The PDK used here is ASAP7 with modified .lib files: the timing, capacitance and power values were changed, while the .lef, .gds and wire RC files are unchanged. All results below are for the modified .lib, and differ from what the original PDK gives.

==> config.mk <==
export PLATFORM = asap7
export DESIGN_NAME = rf_wb_arbiter
export DESIGN_NICKNAME = d
export VERILOG_FILES = /design/src/rtl/rf_wb_arbiter.sv
export SDC_FILE = /design/constraint.sdc
export NUM_CORES = 1
export LEC_CHECK = 0
export BUFFER_PORTS_ARGS = -buffer_cell BUFx2_ASAP7_75t_R
export CORE_ASPECT_RATIO = 0.7
export CORE_MARGIN = 2.5
export CORE_UTILIZATION = 40
export CORNER = TC
export CTS_CLUSTER_SIZE = 24
export DETAILED_ROUTE_END_ITERATION = 6
export GPL_TIMING_DRIVEN = 0
export PLACE_DENSITY = 0.68
export SLEW_MARGIN = 20
export SYNTH_ARGS = -nofsm -noshare
export SYNTH_HDL_FRONTEND = slang
export SYNTH_SLANG_ARGS = --single-unit
export TC_NLDM_LIB_FILES = /design/modified/asap7sc7p5t_AO_RVT_TT_nldm_211120.lib /design/modified/asap7sc7p5t_INVBUF_RVT_TT_nldm_220122.lib /design/modified/asap7sc7p5t_OA_RVT_TT_nldm_211120.lib /design/modified/asap7sc7p5t_SIMPLE_RVT_TT_nldm_211120.lib /design/modified/asap7sc7p5t_SEQ_RVT_TT_nldm_220123.lib
==> constraint.sdc <==
# times in ps, capacitances in fF
create_clock -name clk -period 970 [get_ports clk]
set_input_delay 194 -clock clk [delete_from_list [all_inputs] [get_ports clk]]
set_output_delay 194 -clock clk [all_outputs]
set_load 0.5 [all_outputs]
==> src/rtl/rf_wb_arbiter.sv <==
// Register-file writeback arbiter: ALU/LSU/MDU share one write port, plus a pending-write scoreboard.
// Optional starvation promotion of LSU/MDU is built when RF_WB_STARVE_GUARD_EN is defined.
module rf_wb_arbiter #(
  parameter int unsigned STARVE_LIMIT = 4,
  parameter int unsigned CNT_W        = 3
) (
  input  logic        clk,
  input  logic        rst_n,
  input  logic        alu_valid,
  input  logic [4:0]  alu_rd,
  input  logic [31:0] alu_data,
  output logic        alu_ready,
  input  logic        lsu_valid,
  input  logic [4:0]  lsu_rd,
  input  logic [31:0] lsu_data,
  output logic        lsu_ready,
  input  logic        mdu_valid,
  input  logic [4:0]  mdu_rd,
  input  logic [31:0] mdu_data,
  output logic        mdu_ready,
  input  logic        sb_set,
  input  logic [4:0]  sb_set_rd,
  output logic        rf_wr_en,
  output logic [4:0]  rf_rd,
  output logic [31:0] rf_wr_data,
  output logic [31:0] busy
);

  if (STARVE_LIMIT >= (1 << CNT_W)) begin : g_bad_cnt_w
    $error("CNT_W too narrow to hold STARVE_LIMIT");
  end

  logic        lsu_urgent, mdu_urgent;
  logic        alu_gnt, lsu_gnt, mdu_gnt, xfer;
  logic [4:0]  sel_rd;
  logic [31:0] sel_data;
  logic        wr_en_q, wr_en_d;
  logic [4:0]  rd_q, rd_d;
  logic [31:0] data_q, data_d;
  logic [31:0] busy_q, busy_d;

`ifdef RF_WB_STARVE_GUARD_EN
  logic [CNT_W-1:0] lsu_cnt_q, lsu_cnt_d;
  logic [CNT_W-1:0] mdu_cnt_q, mdu_cnt_d;

  assign lsu_urgent = (lsu_cnt_q >= CNT_W'(STARVE_LIMIT));
  assign mdu_urgent = (mdu_cnt_q >= CNT_W'(STARVE_LIMIT));

  always_comb begin
    lsu_cnt_d = lsu_cnt_q;
    mdu_cnt_d = mdu_cnt_q;
    if (!lsu_valid || lsu_gnt)                 lsu_cnt_d = '0;
    else if (lsu_cnt_q < CNT_W'(STARVE_LIMIT)) lsu_cnt_d = lsu_cnt_q + 1'b1;
    if (!mdu_valid || mdu_gnt)                 mdu_cnt_d = '0;
    else if (mdu_cnt_q < CNT_W'(STARVE_LIMIT)) mdu_cnt_d = mdu_cnt_q + 1'b1;
  end

  always_ff @(posedge clk or negedge rst_n) begin
    if (!rst_n) begin
      lsu_cnt_q <= '0;
      mdu_cnt_q <= '0;
    end else begin
      lsu_cnt_q <= lsu_cnt_d;
      mdu_cnt_q <= mdu_cnt_d;
    end
  end
`else
  assign lsu_urgent = 1'b0;
  assign mdu_urgent = 1'b0;
`endif

  // Promoted sources outrank the ALU; otherwise plain ALU > LSU > MDU.
  always_comb begin
    alu_gnt = 1'b0;
    lsu_gnt = 1'b0;
    mdu_gnt = 1'b0;
    if (mdu_valid && mdu_urgent)      mdu_gnt = 1'b1;
    else if (lsu_valid && lsu_urgent) lsu_gnt = 1'b1;
    else if (alu_valid)               alu_gnt = 1'b1;
    else if (lsu_valid)               lsu_gnt = 1'b1;
    else if (mdu_valid)               mdu_gnt = 1'b1;
  end

  assign alu_ready = alu_gnt;
  assign lsu_ready = lsu_gnt;
  assign mdu_ready = mdu_gnt;
  assign xfer      = alu_gnt | lsu_gnt | mdu_gnt;

  always_comb begin
    sel_rd   = alu_rd;
    sel_data = alu_data;
    if (lsu_gnt) begin
      sel_rd   = lsu_rd;
      sel_data = lsu_data;
    end else if (mdu_gnt) begin
      sel_rd   = mdu_rd;
      sel_data = mdu_data;
    end
  end

  always_comb begin
    wr_en_d = 1'b0;
    rd_d    = rd_q;
    data_d  = data_q;
    if (xfer) begin
      wr_en_d = (sel_rd != 5'd0);
      rd_d    = sel_rd;
      data_d  = sel_data;
    end
  end

  // Clear is applied before set so a same-cycle set of the same rd wins.
  always_comb begin
    busy_d = busy_q;
    if ((lsu_gnt || mdu_gnt) && sel_rd != 5'd0) busy_d[sel_rd] = 1'b0;
    if (sb_set && sb_set_rd != 5'd0)            busy_d[sb_set_rd] = 1'b1;
    busy_d[0] = 1'b0;
  end

  always_ff @(posedge clk or negedge rst_n) begin
    if (!rst_n) begin
      wr_en_q <= 1'b0;
      rd_q    <= '0;
      data_q  <= '0;
      busy_q  <= '0;
    end else begin
      wr_en_q <= wr_en_d;
      rd_q    <= rd_d;
      data_q  <= data_d;
      busy_q  <= busy_d;
    end
  end

  assign rf_wr_en   = wr_en_q;
  assign rf_rd      = rd_q;
  assign rf_wr_data = data_q;
  assign busy       = busy_q;

endmodule

==> asap7_excerpts/config.mk <==
# Some lines of asap7/config.mk
# The design's config.mk overrides what is set with ?=.
export DONT_USE_CELLS          = *x1p*_ASAP7* *xp*_ASAP7*
export DONT_USE_CELLS          += SDF* ICG*
export MIN_ROUTING_LAYER       ?= M2
export MIN_CLK_ROUTING_LAYER   ?= M4
export MAX_ROUTING_LAYER       ?= M7
==> asap7_excerpts/tech.lef <==
# Some lines of asap7/lef/asap7_tech_1x_201209.lef
LAYER M1
  TYPE ROUTING ;
  DIRECTION VERTICAL ;
  PITCH 0.036 ;
  WIDTH 0.018 ;
END M1
LAYER M2
  TYPE ROUTING ;
  DIRECTION HORIZONTAL ;
  WIDTH 0.018 ;
  PITCH 0.045 0.036 ;
END M2
LAYER M3
  TYPE ROUTING ;
  DIRECTION VERTICAL ;
  PITCH 0.036 ;
  WIDTH 0.018 ;
END M3
LAYER M4
  TYPE ROUTING ;
  DIRECTION HORIZONTAL ;
  PITCH 0.048 ;
  WIDTH 0.024 ;
END M4
LAYER M5
  TYPE ROUTING ;
  DIRECTION VERTICAL ;
  PITCH 0.048 ;
  WIDTH 0.024 ;
END M5
LAYER M6
  TYPE ROUTING ;
  DIRECTION HORIZONTAL ;
  PITCH 0.064 ;
  WIDTH 0.032 ;
END M6
LAYER M7
  TYPE ROUTING ;
  DIRECTION VERTICAL ;
  PITCH 0.064 ;
  WIDTH 0.032 ;
  TYPE ROUTING ;
  DIRECTION VERTICAL ;
END M7
# Some lines of asap7/lef/asap7sc7p5t_28_R_1x_220121a.lef
SITE asap7sc7p5t
  CLASS CORE ;
  SIZE 0.054 BY 0.270 ;
END asap7sc7p5t
==> asap7_excerpts/setRC.tcl <==
# Some lines of asap7/setRC.tcl
# Resistance in kohm and capacitance in fF, per um of wire. Final timing uses extracted values instead.
set_layer_rc -layer M2 -resistance 4.62311E-02 -capacitance 1.84542E-01
set_layer_rc -layer M3 -resistance 3.63251E-02 -capacitance 1.53955E-01
set_layer_rc -layer M4 -resistance 2.03083E-02 -capacitance 1.89434E-01
set_layer_rc -layer M5 -resistance 1.93005E-02 -capacitance 1.71593E-01
set_layer_rc -layer M6 -resistance 1.18619E-02 -capacitance 1.76146E-01
set_layer_rc -layer M7 -resistance 1.25311E-02 -capacitance 1.47030E-01
set_wire_rc -signal -resistance 3.23151E-02 -capacitance 1.73323E-01
set_wire_rc -clock -resistance 5.13971E-02 -capacitance 1.44549E-01
==> asap7_excerpts/modified/cells.lib <==
/* Modified .lib (not the original ASAP7 values) */
/* An excerpt, not the whole library; the values are the modified ones that the flow read. It holds,
   for a selection of cell families, the type with the most instances after synthesis. Some cells of
   the worst setup path after layout are included. Some of that path's arcs have their delay table,
   with only the index points near the path's slews and loads. The other tables are samples, cut to
   their first index points. All files have the units and conditions of the first. Everything else
   is left out. */
/* /design/modified/asap7sc7p5t_AO_RVT_TT_nldm_211120.lib (modified) */
library (asap7sc7p5t_AO_RVT_TT_nldm_211120) {
  delay_model : table_lookup;
  capacitive_load_unit (1,ff);
  leakage_power_unit : "1pW";
  time_unit : "1ps";
  voltage_unit : "1V";
  input_threshold_pct_fall : 50;
  input_threshold_pct_rise : 50;
  nom_voltage : 0.7;
  output_threshold_pct_fall : 50;
  output_threshold_pct_rise : 50;
  slew_lower_threshold_pct_fall : 10;
  slew_lower_threshold_pct_rise : 10;
  slew_upper_threshold_pct_fall : 90;
  slew_upper_threshold_pct_rise : 90;
  lu_table_template (delay_template_7x7_x1) {
    variable_1 : input_net_transition;
    variable_2 : total_output_net_capacitance;
  }
  power_lut_template (power_template_7x7_x1) {
    variable_1 : input_transition_time;
    variable_2 : total_output_net_capacitance;
  }
  cell (AO221x1_ASAP7_75t_R) {
    area : 0.1458;
    leakage_power () {
      value : 73.1241;
    }
    pin (Y) {
      direction : output;
      function : "(A1 * A2) + (B1 * B2) + (C)";
      timing () {
        related_pin : "A1";
        timing_sense : positive_unate;
        timing_type : combinational;
        cell_rise (delay_template_7x7_x1) {
          index_1 ("5, 10");
          index_2 ("0.72, 1.44");
          values ( \
            "30.7156, 35.2804", \
            "32.4439, 37.0047" \
          );
        }
      }
      internal_power () {
        related_pin : "C";
        when : "(!A1 * !A2 * !B1 * !B2)";
        rise_power (power_template_7x7_x1) {
          index_1 ("5, 10");
          index_2 ("0.72, 1.44");
          values ( \
            "0.171312, 0.1782", \
            "0.167196, 0.173789" \
          );
        }
      }
    }
    pin (A1) {
      direction : input;
      capacitance : 0.443595;
      rise_capacitance : 0.437026;
      fall_capacitance : 0.443595;
    }
    pin (A2) {
      direction : input;
      capacitance : 0.41135;
      rise_capacitance : 0.409268;
      fall_capacitance : 0.41135;
    }
    pin (B1) {
      direction : input;
      capacitance : 0.486766;
      rise_capacitance : 0.486586;
      fall_capacitance : 0.486766;
    }
    pin (B2) {
      direction : input;
      capacitance : 0.455857;
      rise_capacitance : 0.455857;
      fall_capacitance : 0.450641;
    }
    pin (C) {
      direction : input;
      capacitance : 0.452759;
      rise_capacitance : 0.446737;
      fall_capacitance : 0.452759;
    }
  }
}
/* /design/modified/asap7sc7p5t_INVBUF_RVT_TT_nldm_220122.lib (modified) */
library (asap7sc7p5t_INVBUF_RVT_TT_nldm_211120) {
  lu_table_template (delay_template_7x7_x1) {
    variable_1 : input_net_transition;
    variable_2 : total_output_net_capacitance;
  }
  power_lut_template (power_template_7x7_x1) {
    variable_1 : input_transition_time;
    variable_2 : total_output_net_capacitance;
  }
  cell (BUFx2_ASAP7_75t_R) {
    area : 0.0729;
    leakage_power () {
      value : 98.2267;
    }
    pin (Y) {
      direction : output;
      function : "A";
      timing () {
        related_pin : "A";
        timing_sense : positive_unate;
        timing_type : combinational;
        cell_rise (delay_template_7x7_x1) {
          index_1 ("10, 20, 40");
          index_2 ("1.44, 2.88");
          values ( \
            "24.4303, 28.6681", \
            "28.6479, 32.9143", \
            "35.6415, 40.0416" \
          );
        }
        cell_fall (delay_template_7x7_x1) {
          index_1 ("5, 10");
          index_2 ("2.88, 5.76");
          values ( \
            "27.7578, 34.5468", \
            "29.9599, 36.7496" \
          );
        }
      }
    }
    pin (A) {
      direction : input;
      capacitance : 0.560993;
      rise_capacitance : 0.560993;
      fall_capacitance : 0.560941;
    }
  }
  cell (BUFx6f_ASAP7_75t_R) {
    area : 0.1458;
    pin (Y) {
      direction : output;
      function : "A";
      timing () {
        related_pin : "A";
        timing_sense : positive_unate;
        timing_type : combinational;
        cell_fall (delay_template_7x7_x1) {
          index_1 ("20, 40");
          index_2 ("5.76, 11.52");
          values ( \
            "30.2878, 35.1482", \
            "38.187, 43.2163" \
          );
        }
      }
    }
    pin (A) {
      direction : input;
      capacitance : 1.26301;
      rise_capacitance : 1.26177;
      fall_capacitance : 1.26301;
    }
  }
  cell (INVx1_ASAP7_75t_R) {
    area : 0.04374;
    leakage_power () {
      value : 29.1605;
    }
    pin (Y) {
      direction : output;
      function : "!A";
      timing () {
        related_pin : "A";
        timing_sense : negative_unate;
        timing_type : combinational;
        cell_rise (delay_template_7x7_x1) {
          index_1 ("5, 10, 20");
          index_2 ("0.72, 1.44, 2.88");
          values ( \
            "7.73601, 11.0222, 17.4446", \
            "9.74328, 13.0098, 19.3904", \
            "12.9844, 17.1008, 23.7044" \
          );
        }
      }
      internal_power () {
        related_pin : "A";
        rise_power (power_template_7x7_x1) {
          index_1 ("5, 10, 20");
          index_2 ("0.72, 1.44");
          values ( \
            "0.144675, 0.148461", \
            "0.138322, 0.141893", \
            "0.136094, 0.138352" \
          );
        }
      }
    }
    pin (A) {
      direction : input;
      capacitance : 0.781109;
      rise_capacitance : 0.781109;
      fall_capacitance : 0.780755;
    }
  }
}
/* /design/modified/asap7sc7p5t_OA_RVT_TT_nldm_211120.lib (modified) */
library (asap7sc7p5t_OA_RVT_TT_nldm_211120) {
  lu_table_template (delay_template_7x7_x1) {
    variable_1 : input_net_transition;
    variable_2 : total_output_net_capacitance;
  }
  cell (OA33x2_ASAP7_75t_R) {
    area : 0.1458;
    leakage_power () {
      value : 152.861;
    }
    pin (Y) {
      direction : output;
      function : "(A1 * B1) + (A1 * B2) + (A1 * B3) + (A2 * B1) + (A2 * B2) + (A2 * B3) + (A3 * B1) + (A3 * B2) + (A3 * B3)";
      timing () {
        related_pin : "A1";
        timing_sense : positive_unate;
        timing_type : combinational;
        cell_rise (delay_template_7x7_x1) {
          index_1 ("5, 10, 20");
          index_2 ("1.44, 2.88");
          values ( \
            "42.204, 48.421", \
            "44.2989, 50.4965", \
            "48.201, 54.3971" \
          );
        }
      }
    }
    pin (A1) {
      direction : input;
      capacitance : 0.603431;
      rise_capacitance : 0.602155;
      fall_capacitance : 0.603431;
    }
    pin (A2) {
      direction : input;
      capacitance : 0.568421;
      rise_capacitance : 0.568225;
      fall_capacitance : 0.568421;
    }
    pin (A3) {
      direction : input;
      capacitance : 0.644016;
      rise_capacitance : 0.644016;
      fall_capacitance : 0.63452;
    }
    pin (B1) {
      direction : input;
      capacitance : 0.642169;
      rise_capacitance : 0.634379;
      fall_capacitance : 0.642169;
    }
    pin (B2) {
      direction : input;
      capacitance : 0.619488;
      rise_capacitance : 0.612059;
      fall_capacitance : 0.619488;
    }
    pin (B3) {
      direction : input;
      capacitance : 0.68453;
      rise_capacitance : 0.68453;
      fall_capacitance : 0.684517;
    }
  }
}
/* /design/modified/asap7sc7p5t_SIMPLE_RVT_TT_nldm_211120.lib (modified) */
library (asap7sc7p5t_SIMPLE_RVT_TT_nldm_211120) {
  lu_table_template (delay_template_7x7_x1) {
    variable_1 : input_net_transition;
    variable_2 : total_output_net_capacitance;
  }
  cell (AND2x2_ASAP7_75t_R) {
    area : 0.08748;
    pin (Y) {
      direction : output;
      function : "(A * B)";
      timing () {
        related_pin : "B";
        timing_sense : positive_unate;
        timing_type : combinational;
        cell_rise (delay_template_7x7_x1) {
          index_1 ("10, 20, 40");
          index_2 ("1.44, 2.88");
          values ( \
            "22.0941, 25.8798", \
            "25.2946, 29.0523", \
            "30.6449, 34.4945" \
          );
        }
      }
    }
    pin (A) {
      direction : input;
      capacitance : 0.594491;
      rise_capacitance : 0.594491;
      fall_capacitance : 0.578227;
    }
    pin (B) {
      direction : input;
      capacitance : 0.647376;
      rise_capacitance : 0.647011;
      fall_capacitance : 0.647376;
    }
  }
  cell (AND3x1_ASAP7_75t_R) {
    area : 0.08748;
    leakage_power () {
      value : 113.859;
    }
    pin (Y) {
      direction : output;
      function : "(A * B * C)";
    }
    pin (A) {
      direction : input;
      capacitance : 0.725399;
      rise_capacitance : 0.724595;
      fall_capacitance : 0.725399;
    }
    pin (B) {
      direction : input;
      capacitance : 0.680208;
      rise_capacitance : 0.680208;
      fall_capacitance : 0.665554;
    }
    pin (C) {
      direction : input;
      capacitance : 0.679317;
      rise_capacitance : 0.679317;
      fall_capacitance : 0.663311;
    }
  }
  cell (NAND2x1_ASAP7_75t_R) {
    area : 0.08748;
    leakage_power () {
      value : 97.622;
    }
    pin (Y) {
      direction : output;
      function : "(!A) + (!B)";
      timing () {
        related_pin : "A";
        timing_sense : negative_unate;
        timing_type : combinational;
        cell_rise (delay_template_7x7_x1) {
          index_1 ("5, 10, 20");
          index_2 ("0.72, 1.44, 2.88");
          values ( \
            "9.75447, 12.5408, 17.9754", \
            "11.3669, 14.2448, 19.6612", \
            "14.8057, 17.6292, 23.1128" \
          );
        }
      }
    }
    pin (A) {
      direction : input;
      capacitance : 1.17832;
      rise_capacitance : 1.17832;
      fall_capacitance : 1.13523;
    }
    pin (B) {
      direction : input;
      capacitance : 1.17849;
      rise_capacitance : 1.17672;
      fall_capacitance : 1.17849;
    }
  }
  cell (NOR2x1_ASAP7_75t_R) {
    area : 0.08748;
    leakage_power () {
      value : 91.0897;
    }
    pin (Y) {
      direction : output;
      function : "(!A * !B)";
    }
    pin (A) {
      direction : input;
      capacitance : 1.20163;
      rise_capacitance : 1.15649;
      fall_capacitance : 1.20163;
    }
    pin (B) {
      direction : input;
      capacitance : 1.22062;
      rise_capacitance : 1.22062;
      fall_capacitance : 1.21765;
    }
  }
  cell (NOR2x2_ASAP7_75t_R) {
    area : 0.1458;
    pin (Y) {
      direction : output;
      function : "(!A * !B)";
      timing () {
        related_pin : "B";
        timing_sense : negative_unate;
        timing_type : combinational;
        cell_rise (delay_template_7x7_x1) {
          index_1 ("20, 40");
          index_2 ("2.88, 5.76");
          values ( \
            "17.611, 23.9665", \
            "22.5453, 30.7439" \
          );
        }
      }
    }
    pin (A) {
      direction : input;
      capacitance : 2.31695;
      rise_capacitance : 2.23517;
      fall_capacitance : 2.31695;
    }
    pin (B) {
      direction : input;
      capacitance : 2.461;
      rise_capacitance : 2.461;
      fall_capacitance : 2.45222;
    }
  }
  cell (OR5x1_ASAP7_75t_R) {
    area : 0.11664;
    leakage_power () {
      value : 69.9081;
    }
    pin (Y) {
      direction : output;
      function : "(A) + (B) + (C) + (D) + (E)";
      timing () {
        related_pin : "A";
        timing_sense : positive_unate;
        timing_type : combinational;
        cell_rise (delay_template_7x7_x1) {
          index_1 ("5, 10, 20");
          index_2 ("0.72, 1.44, 2.88");
          values ( \
            "24.9774, 29.8648, 38.8408", \
            "27.5921, 32.4408, 41.3905", \
            "32.5896, 37.4021, 46.3189" \
          );
        }
      }
    }
    pin (A) {
      direction : input;
      capacitance : 0.532161;
      rise_capacitance : 0.532161;
      fall_capacitance : 0.530756;
    }
    pin (B) {
      direction : input;
      capacitance : 0.483757;
      rise_capacitance : 0.471901;
      fall_capacitance : 0.483757;
    }
    pin (C) {
      direction : input;
      capacitance : 0.482046;
      rise_capacitance : 0.46985;
      fall_capacitance : 0.482046;
    }
    pin (D) {
      direction : input;
      capacitance : 0.482695;
      rise_capacitance : 0.470752;
      fall_capacitance : 0.482695;
    }
    pin (E) {
      direction : input;
      capacitance : 0.521122;
      rise_capacitance : 0.508314;
      fall_capacitance : 0.521122;
    }
  }
  cell (TIEHIx1_ASAP7_75t_R) {
    area : 0.04374;
    leakage_power () {
      value : 1.01713;
    }
    pin (H) {
      direction : output;
      function : "1";
    }
  }
}
/* /design/modified/asap7sc7p5t_SEQ_RVT_TT_nldm_220123.lib (modified) */
library (asap7sc7p5t_SEQ_RVT_TT_nldm_220123) {
  lu_table_template (delay_template_7x7) {
    variable_1 : input_net_transition;
    variable_2 : total_output_net_capacitance;
  }
  power_lut_template (passive_power_template_7x1) {
    variable_1 : input_transition_time;
  }
  cell (DFFASRHQNx1_ASAP7_75t_R) {
    area : 0.37908;
    leakage_power () {
      value : 271.242;
    }
    pin (QN) {
      direction : output;
      function : "IQN";
      timing () {
        related_pin : "CLK";
        timing_sense : non_unate;
        timing_type : rising_edge;
        cell_rise (delay_template_7x7) {
          index_1 ("5, 10");
          index_2 ("0.72, 1.44");
          values ( \
            "58.466, 64.3788", \
            "60.4322, 66.343" \
          );
        }
      }
    }
    pin (CLK) {
      direction : input;
      capacitance : 0.560108;
      rise_capacitance : 0.560108;
      fall_capacitance : 0.557926;
      internal_power () {
        when : "(!D * !RESETN * !SETN * !QN)";
        rise_power (passive_power_template_7x1) {
          index_1 ("5, 10, 20");
          values ( \
            "0.392511, 0.388239, 0.381065" \
          );
        }
      }
    }
    pin (D) {
      direction : input;
      capacitance : 0.679632;
      rise_capacitance : 0.679632;
      fall_capacitance : 0.676094;
    }
    pin (RESETN) {
      direction : input;
      capacitance : 0.895146;
      rise_capacitance : 0.895146;
      fall_capacitance : 0.892162;
    }
    pin (SETN) {
      direction : input;
      capacitance : 1.30613;
      rise_capacitance : 1.30346;
      fall_capacitance : 1.30613;
    }
    ff (IQN,IQNN) {
      clear : "!SETN";
      clocked_on : "CLK";
      next_state : "!D";
      preset : "!RESETN";
    }
  }
}
Results with the modified .lib:
* Word level (Yosys, flattened, before mapping) *
Index checks and enable logic that the tools add are counted.

word-level totals
  bits in registers = 69
  input port bits = 122
  word-level logic and storage cells = 37

operators by class
  magnitude comparators = 4
  multiplexer cells = 17
  bitwise operators = 5
  reductions and logical operators = 7

operators by type and width
  cell                                                                                 count
  32-bit two-way mux                                                                   4
  32-bit bitwise AND                                                                   1
  32-bit inverter                                                                      1
  32-bit bitwise OR                                                                    1
  5-bit by 6-bit < comparator with 1-bit output, second input constant                 2
  1-bit demux with 5-bit select                                                        2
  5-bit by 1-bit greater-or-equal comparator with 1-bit output, second input constant  2
  5-bit two-way mux                                                                    2
  5-bit nonzero test                                                                   2
  1-bit two-way mux                                                                    9
  1-bit logical AND                                                                    4
  1-bit bitwise OR                                                                     2
  1-bit logical OR                                                                     1

* Depth between registers and ports, before layout *
  word-level depth = 14
  depth in mapped cells = 7

* Worst setup path after synthesis *
Ideal clock, no wire load.

  path kind = input to register
  from = input port mdu_valid
  to = register busy_q[30], in the netlist busy[30]
  library setup time = 9.5 ps
  arrival = 499.4 ps
  path slack = 461.1 ps
  stages = 7
  cell sequence = BUFx6f -> NOR2x2 -> OA21x2 -> OR5x2 -> OR4x1 -> AO32x1 -> BUFx3

on the way
  word-level cells in the longest chain between the ends = 14

RTL lines
  item                                                                                                                                                        RTL line  text
  start: declaration                                                                                                                                          17        input logic mdu_valid,
  1-bit two-way mux (*)                                                                                                                                       81        else if (mdu_valid) mdu_gnt = 1'b1;
  1-bit two-way mux (*)                                                                                                                                       80        else if (lsu_valid) lsu_gnt = 1'b1;
  1-bit two-way mux (*)                                                                                                                                       79        else if (alu_valid) alu_gnt = 1'b1;
  5-bit two-way mux                                                                                                                                           95        end else if (mdu_gnt) begin
  5-bit two-way mux                                                                                                                                           92        if (lsu_gnt) begin
  5-bit by 6-bit < comparator with 1-bit output (not written as such) / 5-bit by 1-bit greater-or-equal comparator with 1-bit output (equally long branches)  115       if ((lsu_gnt || mdu_gnt) && sel_rd != 5'd0) busy_d[sel_rd] = 1'b0;
  1-bit logical AND (not written as such)                                                                                                                     115
  1-bit two-way mux (not written as such)                                                                                                                     115
  1-bit demux with 5-bit select                                                                                                                               115
  32-bit inverter (no line)                                                                                                                                   --
  32-bit bitwise AND (no line)                                                                                                                                --
  32-bit two-way mux (*)                                                                                                                                      115
  32-bit bitwise OR (no line)                                                                                                                                 --
  32-bit two-way mux (*)                                                                                                                                      116       if (sb_set && sb_set_rd != 5'd0) busy_d[sb_set_rd] = 1'b1;
  net busy_d[30]                                                                                                                                              40        logic [31:0] busy_q, busy_d;
  end signal: assignment                                                                                                                                      130       busy_q <= busy_d;
  end: declaration                                                                                                                                            40

Mark *: on every way through the listed nets, which the timed path passes. The rest lies on a longest branch.
A chain may end at the register's enable or synchronous reset.

* Worst setup path in the final report *
  from = input port lsu_valid
  to = output port mdu_ready

on the way
  word-level cells in the longest chain between the ends = 2

RTL lines
  item                RTL line  text
  start: declaration  13        input logic lsu_valid,
  1-bit two-way mux   80
  1-bit two-way mux   79
  end: declaration    20        output logic mdu_ready,

Every way passes these cells.

* Use of the excerpt's cells after synthesis *
cells by type
  cell              count  area of all instances (µm²)
  INVx1             123    5.380
  DFFASRHQNx1       69     26.157
  NOR2x1            38     3.324
  AO221x1           36     5.249
  BUFx2             35     2.552
  NAND2x1           33     2.887
  OR5x1             23     2.683
  AND3x1            16     1.400
  BUFx6f            3      0.437
  AND2x2            3      0.262
  NOR2x2            2      0.292
  OA33x2            1      0.146
  TIEHIx1           1      0.044
  other types (14)  94     12.072
  all cells         477    62.884

* Cell delays on the worst setup path of the routed design *
Loads are pin plus wire capacitance. Wire resistance can move a delay away from a plain table lookup.

launch
  path kind = input to output
  arrival at the input port = 194.0 ps

arcs
  cell    arc   edges       input wire delay (ps)  input transition (ps)  fanout  output load (fF)  cell delay (ps)  output arrival (ps)
  BUFx2   A->Y  fall->fall  0.0                    0.1                    2       3.97              28.0             222.0
  BUFx6f  A->Y  fall->fall  0.4                    24.0                   10      10.26             35.1             257.5
  NOR2x2  B->Y  fall->rise  1.2                    23.2                   6       4.61              22.2             280.9
  AND2x2  B->Y  rise->rise  0.3                    30.4                   3       2.81              31.6             312.7
  BUFx2   A->Y  rise->rise  0.3                    19.5                   1       0.90              26.8             339.9

at the end point
  arrival = 340.0 ps
  data required time = 776.0 ps
  path slack = 436.0 ps

Results with the modified .lib:
==> flow_summary_export.csv <==
group,metric,value,unit
routing,routed_via_density,6.87,
place,dpl.hpwl,1700,microns
layout,drive_gt1_share,34.2,%
clock_tree,hold_buffers,0,
timing,setup_viol,0,
synth,ys_types,27,
synth,syn_avg_cell_area,0.132,sq um
worst_setup_path,cp.arrival,340,ps
layout,antennaDiodeCount,0,
die,rows,38,
run,cap_violations,0,
timing,max_freq,1870,MHz
worst_setup_path,reg2reg_setup_slack,811,ps
place,dpl_cell_area,82.7,sq um
clock_tree,postCtsSetupRepairBufs,0,
timing,worst_pin_slew,103,ps
clock_tree,clockBufferDepth,2,
clock_tree,cts_resized,0,
worst_setup_path,cp.required,776,ps
die,io_pins,195,
timing,maxSlewViolCount,0,
clock_tree,htreeDepth,3,
worst_setup_path,critical_path.max_fanout,10,
worst_setup_path,cp-start-kind,"input port",
worst_hold_path,whs_path_depth,1,
layout,syn_to_final_growth,33.8,%
routing,route.detailed.wl_per_inst,2.46,microns
global_routing,grt_pass1_wl,2970,microns
status,outcome,"finished clean",
power_and_ir_drop,sw_frac_of_total,30.2,%
synth,synthArstFlopShare,100,%
routing,vias,5705,
routing,wirelength,2040,microns
worst_setup_path,crit_start,"lsu_valid",
worst_setup_path,r2r-end,"busy[31]$_DFF_PN0_",
layout,postLayoutCellArea,84.2,sq um
routing,first_pass_iters,4,
layout,fin_util,55.0,%
place,io_buffers,191,
routing,drc,0,
synth,yosys_warnings,1,
die,die_w,20.0,microns
synth,synthCells,477,
clock_tree,cts_buffers,9,
timing,rsz0062_at_grt,"false",
clock_tree,cts_tree,"built",
clock_tree,cts-root-buf,"BUFx4",
worst_setup_path,reg2reg_depth,3,
die,die-area,310,sq um
timing,relSlewSlack,67.7,%
die,initial_utilization,41.1,%
clock_tree,cts.sinks,69,
synth,synth_xor_area_share,0,%
synth,yosys.area_share.simple,20.1,%
power_and_ir_drop,pwr-share-comb,31.4,%
power_and_ir_drop,static-leakage-power,41.0,nW
timing,post-route-period-util,55.0,%
synth,ys_seq_area_share,41.6,%
timing,hold_viol,0,
timing,layout_min_cycle_time,534,ps
global_routing,grt_overflow,0,
worst_setup_path,end_kind,"primary output",
power_and_ir_drop,p_int,0.203,mW
timing,hold_ws,65.6,ps
die,die_h,15.5,microns
power_and_ir_drop,seq_power_share,48.5,%
worst_setup_path,r2r-start,"busy[31]$_DFF_PN0_",
global_routing,grt_start_max_net_pins,26,
timing,finClkSkew,0,ps
synth,ys.flop_type,"DFFASRHQNx1",
power_and_ir_drop,power_density,3450,mW/mm^2
worst_setup_path,critical_path.endpoint,"mdu_ready",
global_routing,grt_pass1_vias,5272,
routing,drt_iter0_markers,148,
worst_hold_path,hp-class,"reg -> reg",
global_routing,grtUsageTotal,7.60,%
synth,synth_comb_area_leader,"compound AO/OA/AOI/OAI gates",
synth,ys_seq_elements,69,
synth,synth_compound_area_share,24.7,%
die,coreArea,153,sq um
place,gp_congestion,0.549,
clock_tree,clock_latency,89,ps
worst_setup_path,worstSetupPathType,"in -> out",
clock_tree,clk_pin_slew,35,ps
power_and_ir_drop,switching_power,0.0877,mW
power_and_ir_drop,p_total,0.291,mW
layout,fin_nets,871,
timing,tns,0,ps
power_and_ir_drop,ir_drop,1060,uV
routing,ant_nets,0,
power_and_ir_drop,clock_power_share,20.1,%
synth,synth.cell_area,62.9,sq um
synth,synth_fa_ha_area_share,0,%
worst_hold_path,hp-start,"rf_wr_data[23]$_DFFE_PN0P_",
-- cell type report --
cell class	instances	area, sq um
well taps	76	2.22
repair buffers	193	14.6
inverters	123	5.38
clock inverters	6	0.452
flip-flops and latches	69	26.2
fillers	878	68.8
clock buffers	10	1.04
plain buffers	39	3.08
multi-input cells	244	28.2
tie cells	70	3.06
-- cells in the mapped netlist, types with 4 or more instances --
cell type,count,share of area (%)
AO22x1,27,5.6
AND3x1,16,2.2
OR3x1,4,0.56
DFFASRHQNx1,69,42
OR4x1,7,1.1
AOI22x1,33,7.7
OR5x1,23,4.3
AO21x1,7,0.97
AO32x1,4,0.74
INVx1,123,8.6
AO221x1,36,8.3
NAND2x1,33,4.6
NOR2x1,38,5.3
BUFx2,35,4.1
-- kinds of logic after synthesis --
kind of cell | after synthesis
compound gates | 112
buf+inv | 162
flops | 69
other cells | 2
simple gates | 132
-- critical path, stage by stage --
cell,delay (ps)
BUFx2,28
BUFx6f,35
NOR2x2,22
AND2x2,32
BUFx2,27
-- power groups by stage --
stage / clock network, mW / registers [mW] / logic, mW
4_1_cts: 0.0590 / 0.141 / 0.0926
5_1_grt: 0.0618 / 0.142 / 0.0966
6_report: 0.0585 / 0.141 / 0.0914
2_1_floorplan: 0 / 0.144 / 0.0548
3_3_place_gp: 0 / 0.145 / 0.0907
3_5_place_dp: 0 / 0.145 / 0.0923
-- cell usage in the layout (no fill, tap or decap), types with 2 or more instances in the layout --
cell type	Yosys	final
AND2x2	3	3
AND3x1	16	16
INVx4	0	3
BUFx6f	3	3
AOI221x1	3	3
AO22x1	27	27
INVx2	0	2
AO21x1	7	7
AO32x1	4	4
AOI22x1	33	33
BUFx2	35	225
BUFx4	0	10
OR4x1	7	7
NOR2x2	2	2
OR5x1	23	23
NAND2x1	33	33
DFFASRHQNx1	69	69
BUFx16f	0	2
OR3x1	4	4
INVx1	123	123
AO221x1	36	36
OR2x2	2	2
TIEHIx1	1	69
NOR3x1	2	2
NOR2x1	38	38
-- worst min-delay path by stage --
stage | to | slack [ps]
global placement | rf_wr_data[29]$_DFFE_PN0P_ | 67
CTS | rf_wr_data[26]$_DFFE_PN0P_ | 66
floorplan | rf_wr_data[0]$_DFFE_PN0P_ | 65
finish | rf_wr_data[23]$_DFFE_PN0P_ | 66
detailed placement | rf_wr_data[26]$_DFFE_PN0P_ | 68
global route | rf_wr_data[14]$_DFFE_PN0P_ | 69
-- layer usage --
metal	vias up	global-route usage [%]	wire, microns
M7	-	0	0
M6	0	0	0
M5	2	5.30	241
M4	171	4.85	264
M3	445	12.9	832
M2	2972	14.9	700
M1	2115	-	-
-- stage by stage --
stage / setup WS [ps] / instances
floorplan: 461 / 545
global placement: 414 / 812
detailed placement: 413 / 814
CTS: 437 / 830
global route: 430 / 830
finish: 436 / 830
-- sequential cells by signal (all words and copies together) (netlist names) --
name and cells:
busy 31, rf_wr_en 1, rf_rd 5, rf_wr_data 32
Power figures use the tool's default switching activity.
